--- src/rtl/gcd_unit_8b.sv ---
// 8-bit GCD unit: subtract-and-swap Euclid behind a val/rdy operand stream and a val/rdy result stream.
// Holds the gate-level subtractor, the structural comparator and the three-state control.

module gcd_full_sub (
    input  logic a_i,
    input  logic b_i,
    input  logic bin_i,
    output logic d_o,
    output logic bout_o
);
    logic axb;

    assign axb    = a_i ^ b_i;
    assign d_o    = axb ^ bin_i;
    assign bout_o = (~a_i & b_i) | (~axb & bin_i);
endmodule

module Subtractor_8b_GL (
    input  logic [7:0] a_i,
    input  logic [7:0] b_i,
    output logic [7:0] diff_o,
    output logic       bout_o
);
    logic [8:0] borrow;

    assign borrow[0] = 1'b0;

    gcd_full_sub u_fs [7:0] (
        .a_i    (a_i),
        .b_i    (b_i),
        .bin_i  (borrow[7:0]),
        .d_o    (diff_o),
        .bout_o (borrow[8:1])
    );

    assign bout_o = borrow[8];
endmodule

// One bit of an LSB-to-MSB less-than chain: a decision at a higher bit overrides the lower bits.
module gcd_cmp_cell (
    input  logic a_i,
    input  logic b_i,
    input  logic lt_i,
    output logic lt_o
);
    assign lt_o = (~a_i & b_i) | (~(a_i ^ b_i) & lt_i);
endmodule

module gcd_lt_cmp_8b (
    input  logic [7:0] a_i,
    input  logic [7:0] b_i,
    output logic       lt_o
);
    logic [7:0] chain;

    gcd_cmp_cell u_cell [7:0] (
        .a_i  (a_i),
        .b_i  (b_i),
        .lt_i ({chain[6:0], 1'b0}),
        .lt_o (chain)
    );

    assign lt_o = chain[7];
endmodule

module gcd_unit_8b (
    input  logic       clk,
    input  logic       rst_n,
    input  logic       istream_val,
    output logic       istream_rdy,
    input  logic [7:0] istream_a,
    input  logic [7:0] istream_b,
    output logic       ostream_val,
    input  logic       ostream_rdy,
    output logic [7:0] ostream_result
);
    typedef enum logic [1:0] {
        IDLE = 2'd0,
        CALC = 2'd1,
        DONE = 2'd2
    } state_t;

    state_t     state_q, state_d;
    logic [7:0] a_q, a_d;
    logic [7:0] b_q, b_d;

    logic [7:0] sub_diff;
    logic       sub_bout;
    logic       a_lt_b;
    logic       b_nz;

    Subtractor_8b_GL u_sub (
        .a_i    (a_q),
        .b_i    (b_q),
        .diff_o (sub_diff),
        .bout_o (sub_bout)
    );

    gcd_lt_cmp_8b u_cmp (
        .a_i  (a_q),
        .b_i  (b_q),
        .lt_o (a_lt_b)
    );

    assign b_nz = |b_q;

    always_ff @(posedge clk) begin
        if (!rst_n) begin
            state_q <= IDLE;
            a_q     <= 8'd0;
            b_q     <= 8'd0;
        end else begin
            state_q <= state_d;
            a_q     <= a_d;
            b_q     <= b_d;
        end
    end

    always_comb begin
        state_d     = state_q;
        a_d         = a_q;
        b_d         = b_q;
        istream_rdy = 1'b0;
        ostream_val = 1'b0;

        case (state_q)
            IDLE: begin
                istream_rdy = 1'b1;
                if (istream_val) begin
                    a_d     = istream_a;
                    b_d     = istream_b;
                    state_d = CALC;
                end
            end
            CALC: begin
                if (a_lt_b) begin
                    a_d = b_q;
                    b_d = a_q;
                end else if (b_nz) begin
                    // A>=B here, so borrow-out never fires; it only guards against a wrapped result.
                    if (!sub_bout) a_d = sub_diff;
                end else begin
                    state_d = DONE;
                end
            end
            DONE: begin
                ostream_val = 1'b1;
                if (ostream_rdy) state_d = IDLE;
            end
            default: state_d = IDLE;
        endcase
    end

    assign ostream_result = a_q;
endmodule

--- config.mk ---
export PLATFORM = ihp-sg13g2
export DESIGN_NAME = gcd_unit_8b
export DESIGN_NICKNAME = d
export VERILOG_FILES = /design/src/rtl/gcd_unit_8b.sv
export SDC_FILE = /design/constraint.sdc
export NUM_CORES = 1
export LEC_CHECK = 0
export BUFFER_PORTS_ARGS = -buffer_cell sg13g2_buf_2
export CAP_MARGIN = 20
export CORE_AREA = 17 17 99 102
export CTS_CLUSTER_DIAMETER = 80
export DETAILED_ROUTE_END_ITERATION = 8
export DIE_AREA = 0 0 116 119
export PLACE_DENSITY = 0.72
export SLEW_MARGIN = 20
export SYNTH_ARGS = -nofsm -noshare
export SYNTH_HDL_FRONTEND = slang
export SYNTH_SLANG_ARGS = --single-unit
--- constraint.sdc ---
create_clock -name clk -period 1.35 [get_ports clk]
set_input_delay 0.3375 -clock clk [delete_from_list [all_inputs] [get_ports clk]]
set_output_delay 0.3375 -clock clk [all_outputs]
set_load 0.02 [all_outputs]
==> flow_summary.ini <==
[run_status]
run_status = finished, violations left
violations = setup timing

[critical_path]
critical-path-top-delay-family = compound AO/OA/AOI/OAI gates
crit_path_cell_trace = nand2b_1 > a221oi_1 > o21ai_1 > and4_2 > o21ai_1 > buf_1 > nand3_1 > mux2_2 > a21o_1
cp.arrival_ns = 1.56
worst_r2r_path_depth = 9
criticalPathCategory = reg -> reg
crit_buf_inv = 1
start_kind = flop
rrSetupSlack_ns = -0.13
worst_setup_path_end_kind = flop
cp_slowest_cell = a221oi_1
cpMostUsedCell = o21ai_1
reg2reg_to = ostream_result[1]$_SDFFE_PN0P_
r2r_start = b_q[1]$_SDFFE_PN0P_
slowest_delay_ns = 0.21
worstPathMaxFanout = 3
worstSetupPathDepth = 9
critPathRequiredTime_ns = 1.43

[timing]
tightest_slew_ns = 0.262
fin_crit_sh_pct = 110
slew_viol_final = 0
slew_headroom_pct = 89.6
hold_viol_final = 0
fmax_mhz = 676
rsz0062_at_grt = yes
drv_fanout = 0
min_period_ns = 1.48
fin_worst_skew_ns = 0.00456
layout_setup_ws_ns = -0.129
setup_viol = 14

[route]
vias_per_cell = 5.93
routedWlPerCell_um = 21.9
dr_wl_metal3_um = 2850
drtPass1Iterations = 4
route.detailed.drc = 0
antenna_left = 0
drt_iter0_drc = 146
metal2_length_um = 2940
num_vias = 1659
wl_metal4_um = 308
wirelength_um = 6130

[floorplanning]
core_area_sq_um = 6480
fp.dieArea_sq_um = 13800
die_y_um = 119
die_x_um = 116
initial_core_util_pct = 39.7
nWellTaps = 0
rows = 21
io_pins = 30

[power]
p_comb_share_pct = 41.2
pwr-share-clk_pct = 14.3
intPower_mw = 1.33
seq_power_share_pct = 44.5
netSwitchingFraction_pct = 31.8
irDropWorstVdd_mv = 8.34
switching_power_mw = 0.619
powerDensity_nw_per_um2 = 580
p_leak_nw = 209

[synth]
synth_seq_cells = 18
synth_top_area_share_pct = 34.3
avgSynthCellArea_sq_um = 13.3
synth_top_area_cell = dfrbpq_1
synth_warnings = 1
yosysSeqAreaShare_pct = 34.3
ys_top_cells_by_area = dfrbpq_1 (34%), a21oi_1 (5.7%), o21ai_1 (5.7%)
netlist_area_sq_um = 2570
netlist_instances = 193
ys_types = 33
synth_ff_type = dfrbpq_1

[grt]
grt_max_degree = 9
grt_pass1_wl_um = 9860
grt_usage_pct = 6.43
grt_pass1_vias = 1643
grt_overflow = 0
antenna_found_initial = 0

[final_layout]
multi_input_area_sq_um = 1570
mostFrequentLayoutCells = buf_1 (43), buf_2 (31), nor2_1 (18), tiehi (18)
final_cells = 280
syn_to_final_growth_pct = 30.6
regArea_sq_um = 887
antennaDiodeCount = 0
drive_above_1_share_pct = 19.6
final_common_cell = buf_1
nFillCells = 391
nets = 299

[clock_network]
clock_path_buffers = 2
cts_root_buffer = buf_4
cts_tree = built
clk_pin_slew_worst_paths_ns = 0.04
cts.sinks = 18
h-tree-depth = 2
cts_buffers = 5
clk-insertion-delay-late_ns = 0.19

[hold_path]
min_path_type = in -> reg
holdPathEnd = b_q[7]$_SDFFE_PN0P_
worstHoldStart = istream_b[7]
hold_depth = 3

[placement]
pre_cts_ws_ns = -0.130
port_buffers = 29
dp_cells = 267
dp_hpwl_um = 4930
gp_congestion = 0.507

[run]
cap_violations = 0
## repair_timing
item,4_1_cts,5_1_grt
endpoints found under the setup margin,13,15
hold endpoints to repair,0,0
pin swaps,13,5
gates resized for setup,7,2
hold buffers,0,0
setup buffers,5,2
## how the worst max path moves through the flow
| stage | end | slack, ns | from |
|---|---|---|---|
| after floorplan | b_q[4]$_SDFFE_PN0P_ | -0.06 | b_q[0]$_SDFFE_PN0P_ |
| after global placement | ostream_result[0]$_SDFFE_PN0P_ | -0.06 | b_q[1]$_SDFFE_PN0P_ |
| after detailed placement | ostream_result[5]$_SDFFE_PN0P_ | -0.13 | b_q[1]$_SDFFE_PN0P_ |
| after CTS | ostream_result[5]$_SDFFE_PN0P_ | -0.10 | b_q[1]$_SDFFE_PN0P_ |
| after global routing | b_q[1]$_SDFFE_PN0P_ | -0.26 | b_q[0]$_SDFFE_PN0P_ |
| final | ostream_result[1]$_SDFFE_PN0P_ | -0.13 | b_q[1]$_SDFFE_PN0P_ |
## state kept, by name (all words and copies together), names as in the netlist
signal          flops
b_q                 8
ostream_result      8
state_q             2
## through the flow
stage / setup TNS, ns / hold slack (ns) / utilization (%) / total power [mW] / instance area, sq um
2_1_floorplan: -0.493 / 0.293 / - / 1.36 / 2700
3_3_place_gp: -0.406 / 0.340 / 48.9 / 1.61 / 3170
3_5_place_dp: -1.06 / 0.336 / 48.9 / 1.61 / 3170
4_1_cts: -0.916 / 0.337 / 51.3 / 1.92 / 3320
5_1_grt: -2.89 / 0.342 / 51.8 / 2.08 / 3360
6_report: -1.07 / 0.341 / 51.8 / 1.95 / 3360
## area by class of cell
type | count | share of cell area (%)
Clock buffer | 6 | 2.38
Clock inverter | 2 | 0.324
Inverter | 8 | 1.30
Multi-Input combinational cell | 153 | 46.8
Sequential cell | 18 | 26.4
Tie cell | 18 | 3.89
Timing Repair Buffer | 75 | 18.9
## tightest hold or removal path, delay by kind of cell
kind	cells	cell delay, ns
simple gates	2	0.10
buf+inv	1	0.06
## metal layers
layer | up-vias | part of all wire, % | global-route usage [%]
Metal5 | - | 0.38 | 0
Metal1 | 854 | - | -
Metal3 | 56 | 47 | 10.4
Metal2 | 747 | 48 | 15.4
Metal4 | 2 | 5.0 | 0.635
## logic make-up (layout without fill, tap and decap cells)
kind of cell	count (synthesis)	after routing	synth area share [%]
AND/OR/NAND/NOR	94	94	34.0
XOR/XNOR	7	7	3.96
multiplexers	2	2	1.48
buffers and inverters	21	91	6.00
AO/OA/AOI/OAI	50	50	19.9
flip-flops	18	18	34.3
other	1	18	0.283
## power by group through the flow
stage               combinational (mW)  clock, mW  sequential [mW]
floorplan                        0.483          0            0.880
global placement                 0.733          0            0.872
detailed placement               0.736          0            0.874
CTS                              0.773      0.284            0.866
global route                     0.885      0.317            0.874
finish                           0.801      0.278            0.867
## cell usage after synthesis, drive strengths merged, types with 3 or more instances
cell / instances
nand2b: 7
nor3: 5
xnor2: 4
nand3: 9
a221oi: 4
nand4: 4
a21o: 4
nor2: 19
nor4: 5
buf: 13
nor2b: 11
inv: 8
nand3b: 7
a21oi: 17
and2: 4
or2: 4
xor2: 3
dfrbpq: 18
nand2: 13
o21ai: 16
a22oi: 9
Note: power is estimated with default switching activity, not from simulation.
